## src/rtl/lifo_pkg.sv

```systemverilog
`default_nettype none
// +------------------------------------------------------------------+
// | lifo_pkg : shared state type and sizing defaults for the bridge  |
// | Rev 1.0                                                          |
// +------------------------------------------------------------------+
package lifo_pkg;

  localparam int DATA_WIDTH_DEF = 8;
  localparam int LIFO_DEPTH_DEF = 16;

  typedef enum logic [1:0] {
    IDLE  = 2'd0,
    DRAIN = 2'd1,
    FLUSH = 2'd2
  } state_t;

  function automatic int cnt_width(input int depth);
    return $clog2(depth + 1);
  endfunction

endpackage
`default_nettype wire

```

## src/rtl/lifo_out_buf.sv

```systemverilog
`default_nettype none
// +------------------------------------------------------------------+
// | lifo_out_buf : 2-entry valid/ready FIFO carrying {last,data}     |
// | Rev 1.0                                                          |
// +------------------------------------------------------------------+
module lifo_out_buf
  import lifo_pkg::*;
#(
  parameter int WIDTH = DATA_WIDTH_DEF + 1
) (
  input  logic             Clk,
  input  logic             Rst,
  input  logic             wr_en,
  input  logic [WIDTH-1:0] wr_data,
  input  logic             rd_ready,
  output logic             valid,
  output logic [WIDTH-1:0] rd_data,
  output logic [1:0]       count
);

  logic [WIDTH-1:0] mem [2];
  logic             wr_ptr;
  logic             rd_ptr;
  logic             deq;

  assign valid   = (count != 2'd0);
  assign deq     = valid && rd_ready;
  assign rd_data = mem[rd_ptr];

  // The controller never writes when full, so capture and dequeue may coincide freely.
  always_ff @(posedge Clk or posedge Rst) begin
    if (Rst) begin
      mem[0] <= '0;
      mem[1] <= '0;
      wr_ptr <= 1'b0;
      rd_ptr <= 1'b0;
      count  <= 2'd0;
    end else begin
      if (wr_en) begin
        mem[wr_ptr] <= wr_data;
        wr_ptr      <= !wr_ptr;
      end
      if (deq) rd_ptr <= !rd_ptr;
      count <= count + {1'b0, wr_en} - {1'b0, deq};
    end
  end

endmodule
`default_nettype wire

```

## src/rtl/lifo_stream_bridge.sv

```systemverilog
`default_nettype none
// +------------------------------------------------------------------+
// | lifo_stream_bridge : stream -> LIFO push, drain -> popped stream |
// | Rev 1.0                                                          |
// +------------------------------------------------------------------+
module lifo_stream_bridge
  import lifo_pkg::*;
#(
  parameter int DATA_WIDTH = DATA_WIDTH_DEF,
  parameter int LIFO_DEPTH = LIFO_DEPTH_DEF,
  parameter int CNT_W      = cnt_width(LIFO_DEPTH)
) (
  input  logic                  Clk,
  input  logic                  Rst,
  input  logic                  s_valid,
  output logic                  s_ready,
  input  logic [DATA_WIDTH-1:0] s_data,
  input  logic                  drain_req,
  input  logic [CNT_W-1:0]      drain_count,
  output logic                  busy,
  output logic                  drain_done,
  output logic                  m_valid,
  input  logic                  m_ready,
  output logic [DATA_WIDTH-1:0] m_data,
  output logic                  m_last,
  output logic                  lifo_push,
  output logic                  lifo_pop,
  output logic [DATA_WIDTH-1:0] lifo_din,
  input  logic [DATA_WIDTH-1:0] lifo_dout,
  input  logic                  lifo_full,
  input  logic                  lifo_empty
);

  localparam logic [CNT_W-1:0] DEPTH_C = CNT_W'(LIFO_DEPTH);
  localparam logic [CNT_W-1:0] ONE_C   = CNT_W'(1);

  state_t                  state, state_nx;
  logic [CNT_W-1:0]        occ, remaining, take;
  logic                    inflight, inflight_last;
  logic                    accept, pop, finish, deq;
  logic                    buf_valid, buf_last;
  logic [DATA_WIDTH-1:0]   buf_data;
  logic [1:0]              buf_count;
  logic [2:0]              buf_after;

  // Stack flags are only observed externally; occupancy is tracked locally.
  logic unused_stack_flags;
  assign unused_stack_flags = &{1'b0, lifo_full, lifo_empty};

  assign take      = (drain_count == '0 || drain_count > occ) ? occ : drain_count;
  assign deq       = buf_valid && m_ready;
  // Occupancy the buffer will hold after this edge; counting the dequeue keeps one pop per cycle.
  assign buf_after = 3'(buf_count) + 3'(inflight) - 3'(deq);

  always_ff @(posedge Clk or posedge Rst) begin
    if (Rst) state <= IDLE;
    else     state <= state_nx;
  end

  always_comb begin
    state_nx = state;
    s_ready  = 1'b0;
    accept   = 1'b0;
    pop      = 1'b0;
    finish   = 1'b0;
    case (state)
      IDLE: begin
        s_ready = !Rst && (occ < DEPTH_C) && !drain_req;
        if (!Rst && drain_req) begin
          if (take == '0) finish = 1'b1;
          else begin
            accept   = 1'b1;
            state_nx = DRAIN;
          end
        end
      end
      DRAIN: begin
        pop = (remaining != '0) && (buf_after < 3'd2);
        if (pop && remaining == ONE_C) state_nx = FLUSH;
      end
      FLUSH: begin
        if (buf_after == 3'd0) begin
          finish   = 1'b1;
          state_nx = IDLE;
        end
      end
      default: state_nx = IDLE;
    endcase
  end

  always_ff @(posedge Clk or posedge Rst) begin
    if (Rst) begin
      occ           <= '0;
      remaining     <= '0;
      inflight      <= 1'b0;
      inflight_last <= 1'b0;
      drain_done    <= 1'b0;
    end else begin
      inflight      <= pop;
      inflight_last <= pop && (remaining == ONE_C);
      drain_done    <= finish;
      if (lifo_push)  occ <= occ + ONE_C;
      else if (pop)   occ <= occ - ONE_C;
      if (accept)     remaining <= take;
      else if (pop)   remaining <= remaining - ONE_C;
    end
  end

  lifo_out_buf #(
    .WIDTH (DATA_WIDTH + 1)
  ) u_out_buf (
    .Clk      (Clk),
    .Rst      (Rst),
    .wr_en    (inflight),
    .wr_data  ({inflight_last, lifo_dout}),
    .rd_ready (m_ready),
    .valid    (buf_valid),
    .rd_data  ({buf_last, buf_data}),
    .count    (buf_count)
  );

  assign busy      = (state != IDLE);
  assign lifo_push = s_valid && s_ready;
  assign lifo_din  = lifo_push ? s_data : '0;
  assign lifo_pop  = pop;
  assign m_valid   = buf_valid;
  assign m_data    = buf_valid ? buf_data : '0;
  assign m_last    = buf_valid && buf_last;

endmodule
`default_nettype wire

```

## config.mk

```make
export PLATFORM = ihp-sg13g2
export DESIGN_NAME = lifo_stream_bridge
export DESIGN_NICKNAME = d
export VERILOG_FILES = /design/src/rtl/lifo_pkg.sv /design/src/rtl/lifo_out_buf.sv /design/src/rtl/lifo_stream_bridge.sv
export SDC_FILE = /design/constraint.sdc
export NUM_CORES = 1
export LEC_CHECK = 0
export BUFFER_PORTS_ARGS = -buffer_cell sg13g2_buf_1
export CAP_MARGIN = 20
export CORE_ASPECT_RATIO = 1.4
export CORE_MARGIN = 20
export CORE_UTILIZATION = 36
export DETAILED_ROUTE_END_ITERATION = 7
export SLEW_MARGIN = 20
export SYNTH_ARGS = -nofsm -noshare
export SYNTH_HDL_FRONTEND = slang
export SYNTH_HIERARCHICAL = 1
export SYNTH_SLANG_ARGS = --single-unit
```

## constraint.sdc

```tcl
create_clock -name Clk -period 2.3 [get_ports Clk]
set_input_delay 0.46 -clock Clk [delete_from_list [all_inputs] [get_ports Clk]]
set_output_delay 0.46 -clock Clk [all_outputs]
set_load 0.05 [all_outputs]
```

; ---- Word level (Yosys, flattened, before mapping)
; Cells that the tools add are included.
[op_classes]
addsub = 7
multipliers = 0
n_div = 0
magnitude_cmp = 6
n_eq_ne = 7
shifts = 0
mux = 27
bitwise_logic = 2
n_reduce_logical = 25
[op_table]
columns = operator, n
row1 = 2-to-1 mux 9 bit, 4
row2 = 2-to-1 mux 5 bit, 5
row3 = bitwise mux 18 bit, 1
row4 = 2-to-1 mux 8 bit, 2
row5 = logical AND 1 bit, 10
row6 = zero test 5 bit, 2
row7 = subtractor 5 x 1 -> 5 bit (second input constant), 2
row8 = demux 9 bit (select 1 bit), 1
row9 = 2-to-1 mux 1 bit, 8
row10 = 2-to-1 mux 2 bit, 4
row11 = != test 2 bit (second input constant), 4
row12 = nonzero test 2 bit, 4
row13 = one-hot mux 2 bit (3 select lines), 1
row14 = adder 5 x 1 -> 5 bit (second input constant), 1
row15 = == test 5 x 1 -> 1 bit (second input constant), 1
row16 = greater-than comparator 5 bit, 1
row17 = < comparator 5 bit (second input constant), 1
row18 = nonzero test 5 bit, 1
row19 = >= comparator 2 bit (second input constant), 2
row20 = zero test 1 bit, 4
row21 = inverter 1 -> 2 bit, 2
row22 = AND reduction 4 bit, 1
row23 = adder 2 x 1 -> 3 bit, 1
row24 = zero test 3 bit, 1
row25 = other kinds (10), 10
[totals]
reg_bits = 37
latchBits = 0
mem_bits_rw = 0
romBits = 0
input_bits = 28
out_inout_bits = 23
word_cells = 85
n_memories = 0

; ---- Logic depth before layout (Yosys ltp)
; Gate-level depths: netlist (run 1).
[depth]
word_depth = 8
ltp_mapped = 9
mapped_depth_nobuf = 8

; ---- Hierarchy
; The synthesis (run 1) kept the hierarchy.
[modules_own_cells]
columns = mod, instances, cells_each, area_each_um2, seq_area_each_um2
row1 = lifo_stream_bridge, 1, 145, 2070.1, 734.8
row2 = lifo_out_buf, 1, 68, 1794.4, 1077.8

; ---- Worst setup path before layout (run 1)
; Ideal clock, no wire load.
[synth_timing]
path_type = input -> output
start = input Rst
end = output lifo_din[0]
t_arrival_ps = 1316
required_time_ps = 1840
setup_slack_ps = 524
stages = 5
n_path_buf = 1
cell_sequence = nor3_2 -> nand3_1 -> inv_1 -> buf_1 -> and2_1
[synth_between]
elab_chain_cells = 6
[synth_rtl]
columns = element, line_no
row1 = from (decl), lifo_stream_bridge.sv:14  ; input logic Rst,
row2 = zero test 1 bit (no line), -
row3 = logical AND 1 bit (2 in a row), lifo_stream_bridge.sv:68  ; s_ready = !Rst && (occ < DEPTH_C) && !drain_req;
row4 = 2-to-1 mux 1 bit, lifo_stream_bridge.sv:66  ; case (state)
row5 = logical AND 1 bit, lifo_stream_bridge.sv:123  ; assign lifo_push = s_valid && s_ready;
row6 = named net lifo_push, lifo_stream_bridge.sv:26  ; output logic lifo_push,
row7 = 2-to-1 mux 8 bit, lifo_stream_bridge.sv:124  ; assign lifo_din = lifo_push ? s_data : '0;
row8 = to (decl), lifo_stream_bridge.sv:28  ; output logic [DATA_WIDTH-1:0] lifo_din,
; The timed path passes the listed nets, and every way through them passes these cells.

; ---- Worst setup path after layout (run 1)
[layout_timing]
start = input Rst
end = output lifo_din[0]
[layout_between]
elab_chain_cells = 6
[layout_rtl]
columns = element, line_no
row1 = zero test 1 bit (no line), -
row2 = logical AND 1 bit (2 in a row), lifo_stream_bridge.sv:68
row3 = 2-to-1 mux 1 bit, lifo_stream_bridge.sv:66
row4 = logical AND 1 bit, lifo_stream_bridge.sv:123
row5 = 2-to-1 mux 8 bit, lifo_stream_bridge.sv:124
; No other way between the ends.

==> impl_metrics.py, run 1 <==
metrics = {
    "routing": {
        "ant_nets": 0,
        "routedWlPerCell_um": 23.3,
        "vias": 1591,
        "drcViolationCount": 0,
        "drt_iter0_drc": 75,
        "wirelength_um": 6430,
        "viasPerCell": 5.76,
        "first_pass_iters": 4,
    },
    "grt": {
        "grtUsageTotal_pct": 4.50,
        "grt_pass1_wl_um": 10200,
        "grt_pass1_vias": 1665,
        "grt_max_degree": 9,
        "antenna_found_initial": 0,
        "grt_overflow_total": 0,
    },
    "sta": {
        "rsz0062_at_grt": "false",
        "maxSlewViolCount": 0,
        "hold_violations": 0,
        "max_freq_ghz": 0.515,
        "setup_viol": 0,
        "fin_crit_sh_pct": 84.5,
        "relSlewSlack_pct": 76.0,
        "fanout_violations": 0,
        "period_needed_ns": 1.94,
        "worstMarginPinSlew_ns": 0.601,
        "skew_ns": 0.00452,
        "tns_ns": 0,
    },
    "clock_tree": {
        "cts_inserted_buffers": 9,
        "clock_sinks": 37,
        "cts_max_path_buffers": 2,
        "ctsHoldBuffers": 0,
        "ctsResizeCount": 0,
        "insertion_delay_ns": 0.23,
        "postCtsSetupBuffers": 0,
        "cts_tree": "built",
        "htree_levels": 3,
        "clock-root-buffer": "buf_4",
        "clkTransAtPathRegs_ns": 0.04,
    },
    "floorplanning": {
        "pin_count": 51,
        "die_area_um2": 20700,
        "die_x_um": 128,
        "start_util_pct": 37.8,
        "design.core.area_um2": 10200,
        "nWellTaps": 0,
        "die_h_um": 163,
        "rows": 31,
    },
    "place": {
        "dp.cells": 264,
        "gp_congestion": 0.552,
        "io_buffer_count": 48,
        "hpwl_um": 5020,
    },
    "worst_setup_path": {
        "crit_top_cell": "buf_1",
        "r2r_end": "remaining[3]$_DFFE_PP0P_",
        "r2r_cells": 6,
        "cp_slowest_cell": "buf_1",
        "reg2reg_from": "occ[1]$_DFFE_PP0P_",
        "endpoint_kind": "output pin",
        "crit_buf_inv": 4,
        "critical-path-top-delay-family": "buffers and inverters",
        "arrival_ns": 1.48,
        "crit_path_start_kind": "primary input",
        "max_stage_delay_ns": 0.21,
        "path_class": "primary input to output pin",
        "crit_required_ns": 1.84,
        "crit_fanout": 8,
        "path_depth": 7,
        "worstSetupStartpoint": "Rst",
        "crit_end": "lifo_din[0]",
        "ff2ff_setup_slack_ns": 0.57,
        "path_cells": "buf_1, nor3_2, nand3_1, inv_1, buf_1, and2_1, buf_1",
    },
    "yosys": {
        "synth_cell_type_count": 37,
        "synth_cells": 213,
        "syn_area_um2": 3860,
        "yosys_warnings": 4,
        "synth.avg_cell_area_um2": 18.1,
        "yosysSeqAreaShare_pct": 46.9,
        "ys_ff_latch": 37,
        "synth_nets": 241,
        "synthFlopType": "dfrbpq_1",
    },
    "final_layout": {
        "nets": 303,
        "layout.cells.non_filler": 276,
        "final_cell_mix": "buf_1, dfrbpq_1, mux2_1",
        "drive_gt1_share_pct": 8.33,
        "syn_to_final_growth_pct": 10.9,
        "n_antenna_cell": 0,
        "layout_commonest_cell": "buf_1",
        "fillCellCount": 646,
    },
    "run": {
        "maxCapViolations": 0,
    },
    "power": {
        "power_density_nw_per_um2": 690,
        "total_leakage_power_nw": 389,
        "ir_drop_v": 0.00534,
    },
    "outcome": {
        "outcome": "finished clean",
    },
    "worst_hold_path": {
        "hold_path_class": "flip-flop to flip-flop",
    },
}
==> report_power, final <==
part           internal (mW)  total (mW)  switching [mW]
logic                  0.554        1.21           0.661
registers               1.30        1.45           0.150
clock network          0.147       0.297           0.150
total                   2.00        2.96           0.961
==> metrics by stage <==
stage / power [mW] / setup slack, ns / hold WS [ns] / util (%) / cell area (um2)
2_1_floorplan: 2.50 / 0.525 / 0.286 / - / 3860
4_1_cts: 2.99 / 0.311 / 0.313 / 41.9 / 4290
3_3_place_gp: 2.67 / 0.340 / 0.299 / 40.4 / 4140
3_5_place_dp: 2.69 / 0.305 / 0.300 / 40.4 / 4140
6_report: 2.96 / 0.357 / 0.313 / 41.9 / 4290
5_1_grt: 3.13 / 0.198 / 0.329 / 41.9 / 4290
==> worst min-delay path by stage <==
stage                                       start                       endpoint  slack, ns  depth (start not counted)
finish               u_out_buf/wr_ptr$_DFFE_PP0P_   u_out_buf/wr_ptr$_DFFE_PP0P_       0.31                          1
global route        u_out_buf/mem[12]$_DFFE_PP0P_  u_out_buf/mem[12]$_DFFE_PP0P_       0.33                          1
CTS                  u_out_buf/wr_ptr$_DFFE_PP0P_   u_out_buf/wr_ptr$_DFFE_PP0P_       0.31                          1
detailed placement   u_out_buf/wr_ptr$_DFFE_PP0P_   u_out_buf/wr_ptr$_DFFE_PP0P_       0.30                          1
global placement     u_out_buf/wr_ptr$_DFFE_PP0P_   u_out_buf/wr_ptr$_DFFE_PP0P_       0.30                          1
floorplan            u_out_buf/wr_ptr$_DFFE_PP0P_   u_out_buf/wr_ptr$_DFFE_PP0P_       0.29                          1
==> area by class of cell <==
type	instances	area [um2]	area share [%]
multi-input cells	155	1820	42.5
flip-flops and latches	37	1810	42.3
repair buffers	59	428	9.99
clock buffers	9	131	3.05
inverters	13	78.0	1.82
clock inverters	3	16.3	0.381
==> worst register-to-register path, delay by kind of cell (launching register included) <==
family | cells | stage delay, ns
flops | 1 | 0.27
simple gates | 2 | 0.28
compound gates | 4 | 1.07
==> logic make-up (layout without fill, tap and decap cells) <==
group / count (synthesis) / after routing / share of synthesized area, %
AOI/OAI and AO/OA: 29 / 29 / 7.79
xor gates and xnor gates: 9 / 9 / 3.38
buffers and inverters: 21 / 84 / 5.96
DFF: 37 / 37 / 46.9
muxes: 33 / 33 / 15.7
and+or+nand+nor: 84 / 84 / 20.3
==> metal layers <==
layer   wire [um]  vias up  part of all wire [%]  track usage (%)
Metal1          -      882                     -                -
Metal2       3440      696                    53             11.4
Metal3       2950       11                    46             7.05
Metal4         42        2                  0.65                0
Metal5          8        -                  0.12                0
==> Yosys cell counts, types with 2 or more instances <==
cell type | number | area [um2]
xor2_1 | 2 | 29.0
a21oi_1 | 7 | 63.5
nand2_1 | 8 | 58.1
mux2_1 | 29 | 526
buf_4 | 3 | 43.5
a21o_1 | 4 | 50.8
a22oi_1 | 4 | 43.4
nor2b_1 | 6 | 54.4
nor2_1 | 11 | 79.8
buf_8 | 2 | 47.2
nand2b_1 | 5 | 45.4
a221oi_1 | 3 | 43.5
mux2_2 | 4 | 79.8
dfrbpq_1 | 37 | 1810
or2_1 | 7 | 63.5
and2_1 | 24 | 218
nand3_1 | 6 | 54.4
inv_1 | 11 | 59.9
nor3_1 | 4 | 36.3
nand2_2 | 2 | 21.8
xnor2_1 | 7 | 102
o21ai_1 | 11 | 99.8
and4_1 | 2 | 29.0
==> state kept, by name, summed over array words and instances, names as in the netlist <==
signal,count
drain_done,1
u_out_buf/count,2
inflight,1
u_out_buf/mem,18
u_out_buf/rd_ptr,1
u_out_buf/wr_ptr,1
inflight_last,1
state,2
remaining,5
occ,5
Power figures use the tool's default switching activity.
==> run 2, diff against run 1 <==
- ABC_AREA: default -> 1
- clock period: 2.3 -> 1.65 ns (I/O delays scaled with it)
==> impl_metrics.py, run 2 <==
metrics = {
    "place": {
        "dp.cells": 349,
        "postPlaceCellArea_um2": 4640,
        "gp_congestion": 0.538,
        "io_buffer_count": 48,
        "hpwl_um": 6110,
    },
    "sta": {
        "max_freq_ghz": 0.648,
        "fanout_violations": 0,
        "setup_viol": 0,
        "hold_violations": 0,
        "worstMarginPinSlew_ns": 0.245,
        "maxSlewViolCount": 0,
        "period_needed_ns": 1.54,
        "relSlewSlack_pct": 90.2,
        "skew_ns": 0.00407,
        "fin_crit_sh_pct": 93.5,
    },
    "worst_setup_path": {
        "r2r_cells": 11,
        "ff2ff_setup_slack_ns": 0.17,
        "max_stage_delay_ns": 0.21,
        "r2r_end": "occ[1]$_DFFE_PP0P_",
        "path_cells": "inv_1, nand2_2, nand3b_1, or2_1, o21ai_1, and2_2, buf_8",
        "endpoint_kind": "output pin",
        "crit_required_ns": 1.32,
        "reg2reg_from": "u_out_buf/count[0]$_DFF_PP0_",
        "crit_fanout": 6,
        "path_class": "flip-flop to output pin",
        "cp_slowest_cell": "dfrbpq_2",
        "arrival_ns": 1.21,
        "crit_path_start_kind": "flip-flop",
    },
    "final_layout": {
        "largest_register_ffs": 18,
        "syn_to_final_growth_pct": 18.9,
        "final_cell_mix": "nand2_1, buf_1, inv_1",
        "nets": 397,
        "fillCellCount": 687,
        "reg.largest.list": "u_out_buf/mem (18), occ (5), remaining (5)",
        "layout_commonest_cell": "nand2_1",
        "final_area_um2": 4860,
        "n_antenna_cell": 0,
        "drive_gt1_share_pct": 15.9,
        "largest_register": "u_out_buf/mem",
        "layout.cells.non_filler": 370,
    },
    "yosys": {
        "yosys.area.top_type": "dfrbpq_1",
        "synth_nets": 319,
        "synth.avg_cell_area_um2": 14.0,
        "yosysMostFrequentCell": "nand2_1",
        "synth_top_area_share_pct": 44.4,
        "synth_common_cells": "nand2_1, inv_1, dfrbpq_1",
        "ys_top_cells_by_area": "dfrbpq_1, nand2_1, o21ai_1",
        "syn_area_um2": 4080,
        "synthFlopType": "dfrbpq_1",
        "ys_ff_latch": 37,
        "yosys_warnings": 4,
        "synth_cells": 291,
        "synth_cell_type_count": 29,
        "yosysSeqAreaShare_pct": 44.4,
    },
    "power": {
        "power_density_nw_per_um2": 875,
        "total_leakage_power_nw": 396,
        "ir_drop_v": 0.0106,
    },
    "routing": {
        "drcViolationCount": 0,
        "wl_metal3_um": 2950,
        "routedWlPerCell_um": 20.6,
        "wl_metal2_um": 4530,
        "wirelength_um": 7640,
        "ant_nets": 0,
        "vias": 2040,
        "viasPerCell": 5.51,
        "drt_iter0_drc": 103,
        "routed-wl-metal4_um": 156,
        "first_pass_iters": 4,
    },
    "clock_tree": {
        "clkTransAtPathRegs_ns": 0.04,
        "ctsHoldBuffers": 0,
        "cts_inserted_buffers": 9,
        "clock_sinks": 37,
        "cts_max_path_buffers": 2,
        "htree_levels": 3,
        "clock-root-buffer": "buf_4",
        "insertion_delay_ns": 0.22,
        "cts_tree": "built",
    },
    "grt": {
        "antenna_found_initial": 0,
        "grt_pass1_wl_um": 12200,
        "grt_pass1_vias": 2010,
        "grt_overflow_total": 0,
        "grt_max_degree": 9,
        "grtUsageTotal_pct": 4.99,
    },
    "floorplanning": {
        "die_h_um": 166,
        "rows": 32,
        "start_util_pct": 37.6,
        "nWellTaps": 0,
        "die_area_um2": 21600,
        "pin_count": 51,
        "die_x_um": 130,
        "design.core.area_um2": 10900,
    },
    "worst_hold_path": {
        "hold_path_class": "flip-flop to flip-flop",
        "min-delay-start": "u_out_buf/mem[3]$_DFFE_PP0P_",
        "hold_path_depth": 2,
        "whs_endpoint": "u_out_buf/mem[3]$_DFFE_PP0P_",
    },
    "run": {
        "maxCapViolations": 0,
    },
    "outcome": {
        "outcome": "finished clean",
    },
}
-- run 2: changes by cell type after synthesis, sizes merged, moves of 6 or more --
cell   previous run  this run
nand2            10        77
inv              13        48
and2             25         1
mux2             33        10
nand3             6        21
o21ai            11        25
nor2             12        21
or2               7         1
-- run 2: final cells by class --
class                           count  area (um2)  share of cell area (%)
Sequential cell                    37        1810                    37.4
Clock buffer                        9         131                    2.69
Inverter                           48         283                    5.83
Timing Repair Buffer               74         711                    14.6
Multi-Input combinational cell    199        1900                    39.1
Clock inverter                      3        16.3                   0.336
-- run 2: worst max-delay path: cells and delay by family (launching register included) --
| kind | cells | cell delay [ns] |
|---|---|---|
| simple gates | 4 | 0.48 |
| buf+inv | 2 | 0.15 |
| flops | 1 | 0.21 |
| compound gates | 1 | 0.13 |
-- run 2: worst max path at each step --
stage                                       startpoint                  endpoint  cells after the start
after floorplan                                    Rst               lifo_din[0]                      6
after global placement                  drain_count[1]  remaining[1]$_DFFE_PP0P_                     13
after detailed placement                drain_count[1]  remaining[0]$_DFFE_PP0P_                     15
after CTS                 u_out_buf/count[0]$_DFF_PP0_                  lifo_pop                      7
after global routing      u_out_buf/count[0]$_DFF_PP0_                  lifo_pop                      7
final                     u_out_buf/count[0]$_DFF_PP0_                  lifo_pop                      7
-- run 2: metrics by stage --
| stage | utilization, % | hold WS (ns) | setup TNS [ns] | power [mW] | setup slack (ns) |
|---|---|---|---|---|---|
| 2_1_floorplan | - | 0.266 | 0 | 3.44 | 0.0481 |
| 3_3_place_gp | 42.7 | 0.276 | 0 | 3.76 | 0.0847 |
| 3_5_place_dp | 42.7 | 0.281 | 0 | 3.80 | 0.0595 |
| 4_1_cts | 44.1 | 0.289 | 0 | 4.23 | 0.0144 |
| 5_1_grt | 44.7 | 0.278 | -0.00820 | 4.53 | -0.00820 |
| 6_report | 44.7 | 0.290 | 0 | 4.25 | 0.108 |
-- run 2: power by group --
part           internal, mW  switching [mW]
registers              1.78           0.168
logic                 0.728            1.16
clock network         0.205           0.206
-- run 2: cells by family after synthesis --
family,count (synthesis),share of synthesized area [%]
DFF,37,44.4
muxes,10,4.44
xor gates and xnor gates,9,3.20
buffers and inverters,55,9.91
and+or+nand+nor,147,30.4
AOI/OAI and AO/OA,33,7.68
-- run 2: per-layer routing --
layer / global-route usage, % / share of wire, %
Metal5: 0 / 0
Metal4: 0 / 2.0
Metal3: 7.05 / 39
Metal2: 13.8 / 59
-- run 2: what timing repair did --
| action | in CTS | in global routing |
|---|---|---|
| setup buffers | 1 | 8 |
| endpoints found under the setup margin | 1 | 18 |
| hold endpoints to repair | 0 | 0 |
| pin swaps | 1 | 5 |
| resized for setup | 1 | 3 |
==> run 3, diff against run 2 <==
- ABC_AREA: 1 -> 0
==> impl_metrics.py, run 3 (synthesized netlist as in run 1, its figures left out) <==
metrics = {
    "routing": {
        "first_pass_iters": 4,
        "drcViolationCount": 0,
        "drt_iter0_drc": 56,
        "vias": 1611,
        "viasPerCell": 5.65,
        "ant_nets": 0,
        "wirelength_um": 6650,
        "routedWlPerCell_um": 23.3,
    },
    "worst_setup_path": {
        "r2r_cells": 7,
        "ff2ff_setup_slack_ns": 0.24,
        "arrival_ns": 1.17,
        "crit_required_ns": 1.32,
        "crit_end": "lifo_pop",
        "endpoint_kind": "output pin",
        "r2r_end": "remaining[3]$_DFFE_PP0P_",
        "path_class": "flip-flop to output pin",
        "crit_path_start_kind": "flip-flop",
        "reg2reg_from": "occ[1]$_DFFE_PP0P_",
        "crit_fanout": 8,
        "worstSetupStartpoint": "u_out_buf/count[1]$_DFF_PP0_",
    },
    "power": {
        "power_density_nw_per_um2": 931,
        "total_leakage_power_nw": 383,
        "ir_drop_v": 0.00611,
    },
    "place": {
        "dp.cells": 271,
        "io_buffer_count": 48,
        "hpwl_um": 5220,
        "gp_congestion": 0.552,
    },
    "floorplanning": {
        "die_x_um": 128,
        "rows": 31,
        "nWellTaps": 0,
        "pin_count": 51,
        "start_util_pct": 37.8,
        "die_area_um2": 20700,
        "design.core.area_um2": 10200,
        "die_h_um": 163,
    },
    "final_layout": {
        "final_cell_mix": "buf_1, dfrbpq_1, mux2_1",
        "layout.cells.non_filler": 285,
        "largest_register": "u_out_buf/mem",
        "largest_register_ffs": 18,
        "nets": 312,
        "seq_area_um2": 1810,
        "layout_commonest_cell": "buf_1",
        "drive_gt1_share_pct": 12.3,
        "n_antenna_cell": 0,
        "reg.largest.list": "u_out_buf/mem (18), occ (5), remaining (5)",
        "multi_input_comb_area_um2": 1820,
        "fillCellCount": 629,
        "syn_to_final_growth_pct": 16.5,
    },
    "clock_tree": {
        "insertion_delay_ns": 0.23,
        "clock-root-buffer": "buf_4",
        "cts_tree": "built",
        "htree_levels": 3,
        "clkTransAtPathRegs_ns": 0.04,
        "cts_max_path_buffers": 2,
        "clock_sinks": 37,
        "cts_inserted_buffers": 9,
    },
    "sta": {
        "period_needed_ns": 1.50,
        "hold_violations": 0,
        "fin_crit_sh_pct": 91.0,
        "skew_ns": 0.00486,
        "relSlewSlack_pct": 88.9,
        "maxSlewViolCount": 0,
        "fin_hold_ws_ns": 0.305,
        "fanout_violations": 0,
        "setup_viol": 0,
        "max_freq_ghz": 0.666,
        "worstMarginPinSlew_ns": 0.278,
    },
    "outcome": {
        "outcome": "finished clean",
    },
    "grt": {
        "grt_pass1_vias": 1648,
        "grt_max_degree": 9,
        "grt_pass1_wl_um": 10300,
        "grt_overflow_total": 0,
        "grtUsageTotal_pct": 4.51,
        "antenna_found_initial": 0,
    },
    "run": {
        "maxCapViolations": 0,
    },
    "worst_hold_path": {
        "min-delay-start": "lifo_dout[3]",
        "hold_path_class": "primary input to flip-flop",
    },
}
-- run 3: what timing repair did --
| action | in CTS | in global routing |
|---|---|---|
| resized for setup | 0 | 3 |
| setup buffers | 0 | 2 |
| hold buffers | 0 | 0 |
| endpoints found under the setup margin | 0 | 11 |
-- run 3: final cells by class --
class | count | share of cell area (%)
clock buffers | 9 | 2.90
clock inverters | 3 | 0.363
inverters | 13 | 1.73
multi-input cells | 155 | 40.5
flip-flops and latches | 37 | 40.3
repair buffers | 68 | 14.2
-- run 3: worst min path at each step --
stage / end / slack [ns] / depth (start not counted)
6_report: u_out_buf/mem[3]$_DFFE_PP0P_ / 0.31 / 2
3_5_place_dp: u_out_buf/wr_ptr$_DFFE_PP0P_ / 0.30 / 1
3_3_place_gp: u_out_buf/wr_ptr$_DFFE_PP0P_ / 0.30 / 1
2_1_floorplan: u_out_buf/wr_ptr$_DFFE_PP0P_ / 0.29 / 1
4_1_cts: u_out_buf/mem[14]$_DFFE_PP0P_ / 0.30 / 2
5_1_grt: u_out_buf/mem[14]$_DFFE_PP0P_ / 0.29 / 2
-- run 3: metal layers --
metal   vias to the layer above  wire, um  GRT usage, %
Metal1                      899         -             -
Metal2                      694      3620          11.8
Metal3                       18      2950          6.77
Metal4                        0        86             0
Metal5                        -         0             0
-- run 3: per-stage QoR --
step	util [%]	setup WS (ns)	power [mW]	cell area, um2	TNS [ns]
floorplan	-	0.0930	3.49	3860	0
global placement	42.2	0.124	3.75	4320	0
detailed placement	42.2	0.104	3.79	4320	0
CTS	43.7	0.0148	4.20	4470	0
global route	44.0	-0.0134	4.42	4500	-0.0543
finish	44.0	0.148	4.19	4500	0
-- run 3: worst max-delay path, cell delays in order (launching register included) --
cell and delay, ns:
dfrbpq_1 0.18, buf_1 0.13, a21o_1 0.14, a22oi_1 0.08, nand3_1 0.13, inv_2 0.13, buf_4 0.16
-- run 3: power by group --
group	internal, mW	switching (mW)
Combinational	0.817	0.938
Sequential	1.81	0.218
Clock	0.205	0.204
